`config.mk`:
```
export PLATFORM = asap7
export DESIGN_NAME = moddiv_ctrl
export DESIGN_NICKNAME = d
export VERILOG_FILES = /design/src/rtl/moddiv_pkg.sv /design/src/rtl/moddiv_ctrl.sv
export SDC_FILE = /design/constraint.sdc
export NUM_CORES = 1
export LEC_CHECK = 0
export BUFFER_PORTS_ARGS = -buffer_cell BUFx3_ASAP7_75t_R
export CORE_UTILIZATION = 53
export CORNER = TC
export CTS_CLUSTER_SIZE = 24
export DETAILED_ROUTE_END_ITERATION = 12
export PLACE_DENSITY = 0.79
export SLEW_MARGIN = 20
export SYNTH_ARGS = -nofsm -noshare
export SYNTH_HDL_FRONTEND = slang
export SYNTH_SLANG_ARGS = --single-unit
export TNS_END_PERCENT = 20
```
`constraint.sdc`:
```
# times in ps, capacitances in fF
create_clock -name clk -period 260 [get_ports clk]
set_input_delay 13 -clock clk [delete_from_list [all_inputs] [get_ports clk]]
set_output_delay 13 -clock clk [all_outputs]
set_load 2 [all_outputs]
```
`src/rtl/moddiv_pkg.sv`:
```
// Shared definitions for the binary modular-division controller.
//   state_t        : controller FSM states
//   DEF_W          : default operand width
//   def_max_iter() : default RUN-operation limit for a given width
package moddiv_pkg;

   localparam int DEF_W = 32;

   typedef enum logic [1:0] {
      ST_IDLE,
      ST_LOAD,
      ST_RUN,
      ST_DONE
   } state_t;

   // The binary GCD finishes in at most about 2*W halvings plus subtracts.
   // 4*W leaves comfortable headroom before declaring a timeout.
   function automatic int def_max_iter(input int w);
      return 4 * w;
   endfunction

endpackage

```
`src/rtl/moddiv_ctrl.sv`:
```
// Control FSM for the binary modular-division core (x = a/b mod p).
//   clk, rst           : clock and synchronous active-high reset
//   start              : request a new division (accepted only in IDLE)
//   u_/v_ status bits  : logical u/v comparator results from the datapath
//   load, u_flag_rst   : datapath load and u-flag force, asserted in LOAD
//   u_flag_set         : swap the u/v roles via the u-flag
//   op_half_u/v, op_sub: datapath operation strobes
//   busy, done         : activity indication and completion pulse
//   err, result_sel    : outcome, held until the next accepted start
module moddiv_ctrl
   import moddiv_pkg::*;
#(
   parameter int W        = DEF_W,
   parameter int MAX_ITER = def_max_iter(W),
   parameter int CW       = $clog2(MAX_ITER + 1)
) (
   input  logic clk,
   input  logic rst,
   input  logic start,
   input  logic u_is_zero,
   input  logic v_is_zero,
   input  logic u_is_one,
   input  logic v_is_one,
   input  logic u_even,
   input  logic v_even,
   input  logic u_ge_v,
   output logic load,
   output logic u_flag_rst,
   output logic u_flag_set,
   output logic op_half_u,
   output logic op_half_v,
   output logic op_sub,
   output logic busy,
   output logic done,
   output logic err,
   output logic result_sel
);

   state_t        state, state_d;
   logic [CW-1:0] cnt, cnt_d;
   logic          err_d, sel_d;

   always_ff @(posedge clk) begin
      if (rst) begin
         state      <= ST_IDLE;
         cnt        <= '0;
         err        <= 1'b0;
         result_sel <= 1'b0;
      end else begin
         state      <= state_d;
         cnt        <= cnt_d;
         err        <= err_d;
         result_sel <= sel_d;
      end
   end

   always_comb begin
      state_d    = state;
      cnt_d      = cnt;
      err_d      = err;
      sel_d      = result_sel;
      load       = 1'b0;
      u_flag_rst = 1'b0;
      u_flag_set = 1'b0;
      op_half_u  = 1'b0;
      op_half_v  = 1'b0;
      op_sub     = 1'b0;
      busy       = (state != ST_IDLE);
      done       = (state == ST_DONE);

      case (state)
         ST_IDLE: begin
            if (start) begin
               state_d = ST_LOAD;
               err_d   = 1'b0;
               sel_d   = 1'b0;
            end
         end
         ST_LOAD: begin
            load       = 1'b1;
            u_flag_rst = 1'b1;
            cnt_d      = '0;
            state_d    = ST_RUN;
         end
         ST_RUN: begin
            // Termination checks take precedence over any datapath op.
            // The limit check sits ahead of the op decode, so the count
            // stops at MAX_ITER and can never wrap.
            if (u_is_zero || v_is_zero) begin
               err_d   = 1'b1;
               state_d = ST_DONE;
            end else if (u_is_one) begin
               sel_d   = 1'b0;
               state_d = ST_DONE;
            end else if (v_is_one) begin
               sel_d   = 1'b1;
               state_d = ST_DONE;
            end else if (cnt == CW'(MAX_ITER)) begin
               err_d   = 1'b1;
               state_d = ST_DONE;
            end else begin
               cnt_d = cnt + CW'(1);
               if (u_even)       op_half_u  = 1'b1;
               else if (v_even)  op_half_v  = 1'b1;
               else if (!u_ge_v) u_flag_set = 1'b1;
               else              op_sub     = 1'b1;
            end
         end
         ST_DONE: begin
            state_d = ST_IDLE;
         end
         default: state_d = ST_IDLE;
      endcase
   end

endmodule

```
Word-level counts from Yosys, hierarchy flattened

Cells that the tools add are included.

Muxes and demuxes: 51
Equality and inequality tests: 14
Add/subtract/negate cells: 1
Reduce and logical (&&, ||, !) cells: 9

Operators with widths:

| kind                | count |
|---|---|
| $mux 1              | 38 |
| $mux 8              | 4 |
| $pmux 8 s2          | 1 |
| $ne 3x3->1 const B  | 4 |
| $mux 2              | 5 |
| $ne 2x2->1 const B  | 5 |
| $reduce_and 5->1    | 2 |
| $add 8x1->8 const B | 1 |
| $eq 8x8->1 const B  | 1 |
| $pmux 2 s4          | 1 |
| $reduce_bool 2->1   | 3 |
| $ne 5x5->1 const B  | 1 |
| $eq 2x2->1 const B  | 2 |
| $pmux 1 s2          | 2 |
| $reduce_and 4->1    | 1 |
| $eq 2x1->1 const B  | 1 |
| $logic_not 2->1     | 1 |
| $reduce_and 2->1    | 1 |
| $logic_or 1x1->1    | 1 |

Register bits: 12
Output and inout bits: 10

Longest topological paths before layout

Gate-level depths: netlist of run 1.

Depth in word-level cells: 8
Gate-level depth with buffers: 7
Mapped depth without buffers: 5

Least setup slack after synthesis of run 1

No wires, ideal clock.

Kind: reg-to-reg
Start: register cnt[5]
End: register cnt[0]
Clock period less this slack: 243.9 ps
Arrival time: 222.7 ps
Setup time: 21.2 ps
Data required time: 238.8 ps
Cell stages (with the launch flop): 6
Path slack: 16.1 ps
Cell sequence: DFFHQNx1 -> AND4x1 -> AND5x2 -> OR4x1 -> OR5x1 -> AOI21x1

Word-level cells in the longest chain between the ends: 3

Ends and longest elaborated chain:

| what                       | line              | RTL |
|---|---|---|
| start: declaration         | moddiv_ctrl.sv:40 | `logic [CW-1:0] cnt, cnt_d;` |
| start signal: assignment   | moddiv_ctrl.sv:51 | `cnt <= cnt_d;` |
| $eq 8x8->1                 | moddiv_ctrl.sv:98 | `end else if (cnt == CW'(MAX_ITER)) begin` |
| $ne 2x2->1 (no line)       | -                 |  |
| $reduce_and 5->1 (no line) | -                 |  |

Every way passes these cells.
A chain may end at the register's enable or synchronous reset.

Worst setup path after layout of run 1

Start: register cnt[2]
End: output port op_sub

Word-level cells in the longest chain between the ends: 6

Ends and longest elaborated chain:

| what             | line              | RTL |
|---|---|---|
| $eq 8x8->1       | moddiv_ctrl.sv:98 |  |
| $mux 1           | moddiv_ctrl.sv:98 |  |
| $mux 1           | moddiv_ctrl.sv:95 | `end else if (v_is_one) begin` |
| $mux 1           | moddiv_ctrl.sv:92 | `end else if (u_is_one) begin` |
| $mux 1           | moddiv_ctrl.sv:89 | `if (u_is_zero \|\| v_is_zero) begin` |
| $mux 1           | moddiv_ctrl.sv:71 | `case (state)` |
| end: declaration | moddiv_ctrl.sv:32 | `output logic op_sub,` |

Every way passes these cells.

==> results of run 1 <==
[state kept, by name (all words and copies together), names as in the netlist]
register,flops
cnt,8
state,2
err,1
result_sel,1
[cell usage in the layout, fill, tap and decap left out]
| cell | instances |
|---|---|
| AND3x1_ASAP7_75t_R | 4 |
| AO21x1_ASAP7_75t_R | 7 |
| DFFHQNx1_ASAP7_75t_R | 12 |
| INVx1_ASAP7_75t_R | 15 |
| INVx2_ASAP7_75t_R | 5 |
| BUFx3_ASAP7_75t_R | 28 |
| OR2x6_ASAP7_75t_R | 1 |
| AO32x1_ASAP7_75t_R | 1 |
| AND4x1_ASAP7_75t_R | 1 |
| BUFx2_ASAP7_75t_R | 4 |
| OAI22x1_ASAP7_75t_R | 2 |
| NOR2x1_ASAP7_75t_R | 3 |
| OA211x2_ASAP7_75t_R | 3 |
| AND5x2_ASAP7_75t_R | 1 |
| OR3x1_ASAP7_75t_R | 5 |
| OAI21x1_ASAP7_75t_R | 5 |
| NAND2x1_ASAP7_75t_R | 8 |
| BUFx6f_ASAP7_75t_R | 2 |
| OA21x2_ASAP7_75t_R | 3 |
| AOI21x1_ASAP7_75t_R | 3 |
| AND2x2_ASAP7_75t_R | 2 |
| OR2x2_ASAP7_75t_R | 3 |
| BUFx4f_ASAP7_75t_R | 1 |
| AO221x1_ASAP7_75t_R | 1 |
| OR5x1_ASAP7_75t_R | 2 |
| OR4x1_ASAP7_75t_R | 9 |
[what timing repair did]
action                                  in CTS  in global routing
hold buffers                                 1                  0
setup buffers                                6                  0
endpoints found under the hold margin        3                  0
endpoints found under the setup margin       4                  3
pin swaps                                    6                  3
gates resized for setup                      3                  1
[final cells by class]
class                   count  area, um^2  area share, %
flip-flops and latches     12        3.50           23.0
well taps                  32       0.933           6.14
multi-input cells          64        6.66           43.9
inverters                  20       0.948           6.24
repair buffers             31        2.81           18.5
clock buffers               4       0.335           2.21
[layer usage]
metal | GRT usage, % | up-vias | routed length (um)
M5 | 2.49 | 0 | 10
M4 | 3.50 | 16 | 32
M7 | 0 | - | 0
M6 | 0 | 0 | 0
M3 | 15.5 | 87 | 122
M2 | 15.7 | 531 | 84
M1 | - | 409 | -
[final timing paths]
path | startpoint | depth (start not counted) | slack [ps] | to
max | cnt[2]$_SDFFE_PP0P_ | 5 | -3 | op_sub
min | rst | 3 | 2 | cnt[3]$_SDFFE_PP0P_
max reg2reg | cnt[1]$_SDFFE_PP0P_ | 5 | 10 | cnt[6]$_SDFFE_PP0P_
min reg2reg | cnt[7]$_SDFFE_PP0P_ | 2 | 68 | cnt[7]$_SDFFE_PP0P_
[where the power goes]
group	internal [mW]	switching, mW
combinational	0.0145	0.0152
sequential	0.0564	0.000889
clock	0.0188	0.0198
total	0.0897	0.0359
[cell families after synthesis]
kind of cell	after synthesis	synth area share, %
AOI/OAI and AO/OA	25	24.0
buffers and inverters	25	12.1
DFF	12	30.5
and+or+nand+nor	39	33.3
[worst min-delay path, cell delays in order]
cell,delay [ps]
BUFx2_ASAP7_75t_R,14
BUFx3_ASAP7_75t_R,23
AOI21x1_ASAP7_75t_R,10
[per-stage QoR]
step	hold WS (ps)	instances
5_1_grt	1.80	163
2_1_floorplan	36.5	101
4_1_cts	1.66	163
3_5_place_dp	35.1	152
6_report	1.90	163
3_3_place_gp	35.1	152
==> metrics list, run 1 <==
* Clock insertion delay at the later pin of the skew report: 43 ps
- DR DRC count: 0
- Slew at the pin closest to its max-slew limit: 77.1 ps
* CP Launch Type: flip-flop
* Horizontal extent of the die: 6.65 um
- Count leader, synth: INVx1_ASAP7_75t_R
* Cell Area, Synth: 11.5 um^2
* Commonest cells post-synth: INVx1_ASAP7_75t_R (16), DFFHQNx1_ASAP7_75t_R (12), OR4x1_ASAP7_75t_R (9)
- Prevailing post-synth register cell: DFFHQNx1_ASAP7_75t_R
- Count of maximum capacitance violations: 0
- Outcome: finished with violations
* Initial standard-cell utilization of the core: 57.8%
- The final hold violation count came to 0.
- Entering global routing, the biggest net connects 11 pins.
- Total of fill cells in the finished design: 115
* Number of clock sinks: 12
- IO Count: 20
- Setup repair after global routing could not meet its margin everywhere.
- Min Clock Period, post-route: 263 ps
* Setup WS pre-CTS: 14.9 ps
* Post-layout nets: 142
- Via count normalized by instance count: 6.40
* Final worst-path cycle share: 101%
* Area of all placed cells without fillers: 15.2 um^2
- Total wire length: 249 um
* Wire length per cell: 1.53 um
- 0 antenna diodes ended up in the layout.
- Number of rows in the core area: 16
* Clock tree from TritonCTS: built
* Proportion of layout cells with a drive suffix above 1: 40.5%
- Yosys attributes the largest share of cell area to DFFHQNx1_ASAP7_75t_R (31%), OR4x1_ASAP7_75t_R (8.0%), INVx1_ASAP7_75t_R (6.1%), NAND2x1_ASAP7_75t_R (6.1%), AO21x1_ASAP7_75t_R (5.3%).
- Of the synthesized area, sequential elements account for 30.5%.
- Upper clock frequency limit: 3810 MHz
* Total vias in the final route: 1,043
- Vias in the first global route: 1,008
* Detailed Place HPWL: 171 um
- Clock-pin slew was measured on the worst setup and hold paths at 25 ps.
- After synthesis, the mean cell area works out to 0.113 um^2.
- Critical Path RT: 247 ps
- Peak ir drop on the vdd network: 3.03 mV
- The number of clock buffers added by TritonCTS is 3.
- The critical path contains buffers and inverters numbering 2 combined.
- Port Buf Inserts: 19
- In this run the deepest clock path goes through 2 buffers.
* Normalized max-slew margin: 75.9%
* Arrival time at the worst endpoint: 250 ps
* Stage delay of the slowest cell on the critical path: 71 ps
* Clk_skew: 3.11 ps
- Yosys reg bits: 12
- Critical path start-end classification: flip-flop to primary output
- Final slew viol count: 0
- First-pass detailed-route iteration total: 2
- Area of the core region: 19.8 um^2
* Final estimated routing congestion in global placement: 0.481
* PwrDens: 8270 nW/um^2
- CTS Root Buffer Type: BUFx2_ASAP7_75t_R
- The number of nets in the synthesized netlist is 111.
- The slowest stage of the critical path belongs to the cell DFFHQNx1_ASAP7_75t_R.
* Leakage power figure: 15.4 nW
- In this run, the number of DRC markers left after iteration 0 of detailed routing was 56.
- The first global-routing pass estimated 426 um of wire.
- Violated checks: negative setup slack
- Cell Area, Placed: 14.0 um^2
* Vertical die dimension: 6.65 um
- In this run the number of H-tree levels came out at 1.
- At the end of the flow the core is filled with cells to 76.6%.
- Top delay family on crit path: simple AND/OR/NAND/NOR gates
* Setup slack after layout: -2.50 ps
- Cell-by-cell trace of the critical path: AND5x2 > OR2x6 > OR4x1 > INVx2 > BUFx6f
- In this run the remaining antenna-violating nets after routing total 0.
- Post-synthesis instance total: 101
- The design draws 0.126 mW.
- Total negative slack: -6.40 ps
- Crit Path Max Fanout: 5
- Of all flip-flops after synthesis, the portion carrying an async set or reset was 0%.
- In this run, distinct cell masters in the synthesized netlist total 24.
- The die covers 44.2 um^2.
* Class of the tightest hold or removal check: input pin to flip-flop
* Grt ovf: 0
- The share of synthesized area in the top cell type comes to 30.5%.
- Overall global routing resource usage: 7.60%
- Setup violations remaining at the end of the flow were counted as 3.
- Yosys top cell by area: DFFHQNx1_ASAP7_75t_R
- Category of the worst setup path capture point: primary output
- For this run, the number of Yosys warnings is 1.
- The area growth from synthesis to layout is 32.6%.
Note: power is estimated with default switching activity, not from simulation.
==> run 2, diff against run 1 <==
--- a/config.mk
+++ b/config.mk
@@ -10,6 +10,7 @@
 export CORNER = TC
 export CTS_CLUSTER_SIZE = 24
 export DETAILED_ROUTE_END_ITERATION = 12
+export MAX_ROUTING_LAYER = M5
 export PLACE_DENSITY = 0.79
 export SLEW_MARGIN = 20
 export SYNTH_ARGS = -nofsm -noshare
==> metrics list, run 2 (synthesis gave the netlist of run 1 again) <==
* Largest registers ranked by flip-flop count: cnt x8, state x2
* Wire length per cell: 1.49 um
* Register name with the most flops: cnt
- Arrival time at the worst endpoint: 244 ps
* Vias in the first global route: 1,005
- Once the floorplan was initialized, standard cells occupied 57.8% of the core.
* H-Tree Level Count: 1
- Clock edge transition at the registers on the reported setup and hold paths: 25 ps
* Area of the core region: 19.8 um^2
* Total wire length: 249 um
* Critical path start-end classification: flip-flop to primary output
- CP Launch Type: flip-flop
- Global routing used 10.1% of the available tracks.
- After the first detailed-routing iteration, the DRC count stood at 19.
- The final layout contains 146 nets.
- The floorplan step defined a die boundary enclosing 44.2 um^2.
* Synthesis-to-finish area growth: 34.7%
- In this run the clock root is driven by a BUFx2_ASAP7_75t_R.
* Number of endpoints with negative hold slack in the final report: 0
- Entering global routing, the biggest net connects 11 pins.
- Crit Path Max Fanout: 5
- Derived from the worst setup path, the maximum achievable clock frequency is 3900 MHz.
- Number of clock sinks: 12
- Setup violations remaining at the end of the flow were counted as 0.
- In this run the remaining antenna-violating nets after routing total 0.
- Clock tree from TritonCTS: built
- Critical path's slowest cell: DFFHQNx1_ASAP7_75t_R
* Category of the worst setup path capture point: primary output
- After detailed placement, the total cell area comes to 14.0 um^2.
- Grt ovf: 0
- Final slew viol count: 0
* Leakage power figure: 15.8 nW
* Normalized max-slew margin: 76.3%
* Port Buf Inserts: 19
* Slew at the pin closest to its max-slew limit: 75.8 ps
- Setup WS pre-CTS: 14.1 ps
* Via count normalized by instance count: 6.18
- The die is 6.65 um wide.
- For this design the top-level I/O count stands at 20.
* Final estimated routing congestion in global placement: 0.513
- Leaving out fill and tap cells, the most frequent cell in the layout is BUFx3_ASAP7_75t_R.
- Most frequent cell on the critical path: INVx2_ASAP7_75t_R
- Critical Path RT: 247 ps
- Between clock sinks in the finished design, the worst skew comes to 2.92 ps.
- Total inserted antenna cells: 0
- The routed design uses 26 um of M4 wire.
- The register with the most flip-flops in the layout has 8 of them.
- Min Clock Period, post-route: 257 ps
- Post-Route Hold Slack: 1.95 ps
* Count of maximum capacitance violations: 0
- The post-route netlist has 43.0% of its cells at a drive strength greater than 1.
- DR DRC count: 0
* Vertical die dimension: 6.65 um
- The worst-case IR drop observed on VDD is 3.58 mV.
- Stage delay of the slowest cell on the critical path: 61 ps
- Highest Signal Layer: M5
- Global-route wire length before repair: 436 um
* Final worst-path cycle share: 98.7%
- PwrDens: 8210 nW/um^2
- Leading cell types in the layout, fill and taps excluded: BUFx3_ASAP7_75t_R (34), INVx1_ASAP7_75t_R (14), DFFHQNx1_ASAP7_75t_R (12), OR4x1_ASAP7_75t_R (9), NAND2x1_ASAP7_75t_R (8)
- Clock insertion delay at the later pin of the skew report: 43 ps
- Setup repair after global routing could not meet its margin everywhere.
- Number of rows in the core area: 16
- Class of the tightest hold or removal check: input pin to flip-flop
* Outcome: finished clean
- Detailed Place HPWL: 172 um
- Cell-by-cell trace of the critical path: INVx2 > OR3x1 > OR2x6 > OR4x1 > INVx2 > BUFx3
- Buffer depth of the longest clock path: 2
* M3 routed WL: 124 um
- The detailed router put a total of 86 um of wire on M2.
- Total clock buffers created by CTS: 3
- The detailed router placed 1,032 vias in this run.
- Summing all non-filler instances in the final layout gives an area of 15.4 um^2.
- Before antenna repair, the detailed router went through 4 iterations.
* Setup slack after layout: 3.37 ps
==> run 2: cell count changes in the layout (fill, tap and decap cells not counted), sizes merged <==
cell,change
BUF,+4
==> run 2: per-layer routing <==
metal  vias to the layer above  track usage, %
M2                         533            16.2
M1                         417               -
M4                          14            2.43
M5                           0            2.68
M3                          68            16.3
M6                           0               -
M7                           -               -
==> run 2: metrics by stage <==
| step | utilization (%) | total power [mW] | std cells | TNS (ps) |
|---|---|---|---|---|
| after floorplan | - | 0.0786 | 101 | 0 |
| after global placement | 70.8 | 0.0873 | 152 | 0 |
| after detailed placement | 70.8 | 0.0875 | 152 | 0 |
| after CTS | 77.4 | 0.126 | 166 | 0 |
| after global routing | 77.9 | 0.130 | 167 | -6.82 |
| final | 77.9 | 0.127 | 167 | 0 |
==> run 2: final cells by class <==
class / count / area, um^2
Inverter: 20 / 0.962
Clock buffer: 4 / 0.335
Fill cell: 114 / 4.39
Sequential cell: 12 / 3.50
Timing Repair Buffer: 35 / 3.05
Tap cell: 32 / 0.933
Multi-Input combinational cell: 64 / 6.66
==> run 2: worst max-delay path, delay by kind of cell (launching register included) <==
family	cells	cell delay [ps]
buffers and inverters	3	38
DFF	1	61
and+or+nand+nor	3	101
==> run 2: worst paths after layout <==
check / startpoint / end / slack, ps / cells after the start
worst max register to register: state[0]$_SDFFE_PP0P_ / cnt[0]$_SDFFE_PP0P_ / 8 / 7
worst max-delay path: state[0]$_SDFFE_PP0P_ / op_sub / 3 / 6
worst min register to register: cnt[6]$_SDFFE_PP0P_ / cnt[6]$_SDFFE_PP0P_ / 70 / 2
worst min-delay path: rst / cnt[3]$_SDFFE_PP0P_ / 2 / 3
==> run 2: repair_timing <==
item	CTS	global route
pin swaps	6	2
setup buffers	9	1
hold endpoints to repair	3	0
hold buffers	1	0
endpoints found under the setup margin	4	3
resized for setup	3	0
==> run 2: report_power, final <==
group / switching (mW) / internal, mW / total, mW / leakage (nW)
Combinational: 0.0155 / 0.0150 / 0.0305 / 12.9
Sequential: 0.000904 / 0.0564 / 0.0573 / 2.65
Clock: 0.0201 / 0.0188 / 0.0389 / 0.341
==> run 3, diff against run 2 <==
--- a/config.mk
+++ b/config.mk
@@ -5,13 +5,14 @@
 export SDC_FILE = /design/constraint.sdc
 export NUM_CORES = 1
 export LEC_CHECK = 0
+export ABC_AREA = 1
 export BUFFER_PORTS_ARGS = -buffer_cell BUFx3_ASAP7_75t_R
-export CORE_UTILIZATION = 53
+export CORE_UTILIZATION = 55
 export CORNER = TC
 export CTS_CLUSTER_SIZE = 24
 export DETAILED_ROUTE_END_ITERATION = 12
 export MAX_ROUTING_LAYER = M5
-export PLACE_DENSITY = 0.79
+export PLACE_DENSITY = 0.8
 export SLEW_MARGIN = 20
 export SYNTH_ARGS = -nofsm -noshare
 export SYNTH_HDL_FRONTEND = slang
==> metrics list, run 3 <==
- The run finished, with violations left.
* Violated checks: negative setup slack
- The HPWL after detailed placement is 206 um.
- The register with the most flip-flops in the layout has 8 of them.
- Of all flip-flops after synthesis, the portion carrying an async set or reset was 0%.
- Leaving out fill and tap cells, the most frequent cells in the layout are BUFx3_ASAP7_75t_R (40), NAND2x1_ASAP7_75t_R (24), INVx1_ASAP7_75t_R (17), NOR2x1_ASAP7_75t_R (17), AOI21x1_ASAP7_75t_R (13).
- Wires add up to 268 um.
- The final hold violation count came to 0.
* Count leader, synth: NAND2x1_ASAP7_75t_R
- After detailed routing, the wire length on M2 is 96 um.
- The detailed router finished its first iteration with 2 violations.
* Total nets after synthesis: 132
* Critical path start-end classification: flip-flop to primary output
* Fin util: 82.2%
* Wire length per cell: 1.34 um
- Via count normalized by instance count: 5.56
* Crit Path Max Fanout: 4
- Post-layout nets: 177
- In the detailed route, the total length drawn on M3 is 138 um.
* Final worst-path cycle share: 100%
* Crit Reg-Reg Startpoint: state[0]$_SDFFE_PP0P_
- Setup repair after global routing could not meet its margin everywhere.
- Clock insertion delay at the later pin of the skew report: 42 ps
* Setup slack after layout: -0.216 ps
* CTS Root Buffer Type: BUFx2_ASAP7_75t_R
- Total clock buffers created by CTS: 3
- For flop-to-flop paths, the worst setup slack is 9 ps.
- Sequential area share after synthesis: 26.1%
* Pin count of the biggest net entering global routing: 10
- Yosys top cell by area: DFFHQNx1_ASAP7_75t_R
- Headroom to the max-slew limit came out at 81.5%.
- Post-layout power: 0.134 mW
* Global-route wire length before repair: 452 um
- CTS built an H-tree with a depth of 1.
- Number of nets still failing antenna checks after routing: 0
- Final setup vio count: 1
- Highest Signal Layer: M5
- Worst Min Path Start: u_is_one
- The path with the worst hold slack has its endpoint at result_sel$_SDFFE_PP0P_.
- The floorplan step set the die height to 6.94 um.
- Register name with the most flops: cnt
* Post-synthesis instance total: 122
* Grt ovf: 0
* Cell count after placement: 181
- Number of rows in the core area: 17
- Peak ir drop on the vdd network: 3.19 mV
* First-pass detailed-route iteration total: 2
- Upper clock frequency limit: 3840 MHz
* CP Launch Type: flip-flop
* Final slew viol count: 0
- Synth cell types: 18
- Clock tree from TritonCTS: built
- The area growth from synthesis to layout is 36.9%.
- In the final layout, the share of cells above drive strength 1 is 38.0%.
- For this design the static power due to leakage is 18.7 nW.
- Total negative slack: -0.216 ps
* Yosys reg bits: 12
- Cell Area, Placed: 16.6 um^2
- The via count of the first global-routing pass was 1,046.
- M4 routed WL: 25 um
* Mean instance size in the synthesized netlist: 0.110 um^2
* Worst flop-to-flop path endpoint: cnt[0]$_SDFFE_PP0P_
* Top cell type's share of synthesized area: 26.1%
- Port Buf Inserts: 19
- CTS saw 12 sinks.
- The die covers 48.1 um^2.
- Leading cell types by total area after synthesis: DFFHQNx1_ASAP7_75t_R (26%), NAND2x1_ASAP7_75t_R (16%), AOI21x1_ASAP7_75t_R (11%), NOR2x1_ASAP7_75t_R (11%), OAI21x1_ASAP7_75t_R (7.0%)
- STA puts the critical path data arrival time at 247 ps.
- Min Clock Period, post-route: 260 ps
* Area of the core region: 22.3 um^2
- At the worst endpoint, the required time is 247 ps.
* Total area of multi-input combinational cells: 8.79 um^2
- Clock edge transition at the registers on the reported setup and hold paths: 24 ps
* Total of fill cells in the finished design: 124
* Number of warnings reported in the yosys synthesis log: 1
* Cell Area, Synth: 13.4 um^2
* Overall global routing resource usage: 9.41%
- Area of all placed cells without fillers: 18.3 um^2
- Final hold analysis gives a worst-case slack of 2.14 ps.
- IO Count: 20
- The repair_antennas step left the layout with diodes totalling 0.
* Prevailing post-synth register cell: DFFHQNx1_ASAP7_75t_R
* Number of cell instances on the worst register-to-register path: 9
* Worst Hold Path Cells: 4
- Class of the tightest hold or removal check: input pin to flip-flop
- The initial utilization of the core area, before any placement, comes to 60.1%.
- Final estimated routing congestion in global placement: 0.555
- The worst setup path is captured at a primary output.
- The die is 6.94 um wide.
- Slew at the pin closest to its max-slew limit: 59.3 ps
- DR DRC count: 0
- Count of maximum capacitance violations: 0
- The largest registers in the layout are cnt x8, state x2.
- For the final database, setup skew stands at 3.14 ps.
* Setup WS pre-CTS: 9.01 ps
- The library cell used most frequently in the layout, excluding fill and tap cells, is BUFx3_ASAP7_75t_R.
* Non-Filler Instances: 200
- The clock passes through at most 2 buffers.
* Commonest cells post-synth: NAND2x1_ASAP7_75t_R (24), INVx1_ASAP7_75t_R (18), NOR2x1_ASAP7_75t_R (17)
- Dividing total power by cell area gives a power density of 7330 nW/um^2.
- The routed layout has 1,111 vias.
* Total area of sequential cells: 3.51 um^2
run 3: worst max-delay path by stage:
stage | startpoint | endpoint | slack, ps | cells past startpoint
4_1_cts | state[0]$_SDFFE_PP0P_ | u_flag_set | -0.3 | 8
5_1_grt | cnt[7]$_SDFFE_PP0P_ | u_flag_set | -10 | 8
2_1_floorplan | state[0]$_SDFFE_PP0P_ | cnt[2]$_SDFFE_PP0P_ | -11 | 9
6_report | cnt[7]$_SDFFE_PP0P_ | u_flag_set | -0.2 | 8
3_5_place_dp | state[1]$_SDFFE_PP0P_ | cnt[0]$_SDFFE_PP0P_ | 9 | 7
3_3_place_gp | state[1]$_SDFFE_PP0P_ | cnt[0]$_SDFFE_PP0P_ | 13 | 7
run 3: logic make-up (layout without fill, tap and decap cells):
family,after synthesis,count (layout),share of synthesized area [%]
buffers and inverters,23,67,8.71
AOI/OAI and AO/OA,28,28,24.7
DFF,12,12,26.1
and+or+nand+nor,59,59,40.5
run 3: final cells by class:
cell class                 instances  area share (%)
tap                               34            5.41
sequential                        12            19.2
timing repair buffer              42            20.3
multi-input combinational         87            47.9
clock buffer                       4            1.59
inverter                          21            5.64
run 3: where the power goes:
part	leakage, nW	internal (mW)	switching (mW)	total, mW
Sequential	2.71	0.0578	0.00181	0.0596
Clock	0.273	0.0156	0.0186	0.0342
Combinational	15.7	0.0183	0.0224	0.0407
Total	18.7	0.0917	0.0427	0.134
run 3: worst max-delay path, stage by stage (launching register included):
cell	delay, ps
DFFHQNx1_ASAP7_75t_R	60
INVx2_ASAP7_75t_R	12
NAND2x1_ASAP7_75t_R	14
NOR2x1_ASAP7_75t_R	17
AOI21x1_ASAP7_75t_R	18
BUFx3_ASAP7_75t_R	21
AND2x4_ASAP7_75t_R	20
AND3x1_ASAP7_75t_R	23
BUFx3_ASAP7_75t_R	19
run 3: timing repair:
item                                    CTS  global route
hold buffers                              1             0
resized for setup                         2             0
setup buffers                            10             4
hold endpoints to repair                  8             0
pin swaps                                 2             3
endpoints found under the setup margin    3             9
run 3: per-layer routing:
layer  up-vias  global-route usage (%)
M1         471                       -
M2         572                    14.6
M3          57                    15.2
M4          11                    2.40
M5           0                    2.71
M6           0                       -
M7           -                       -
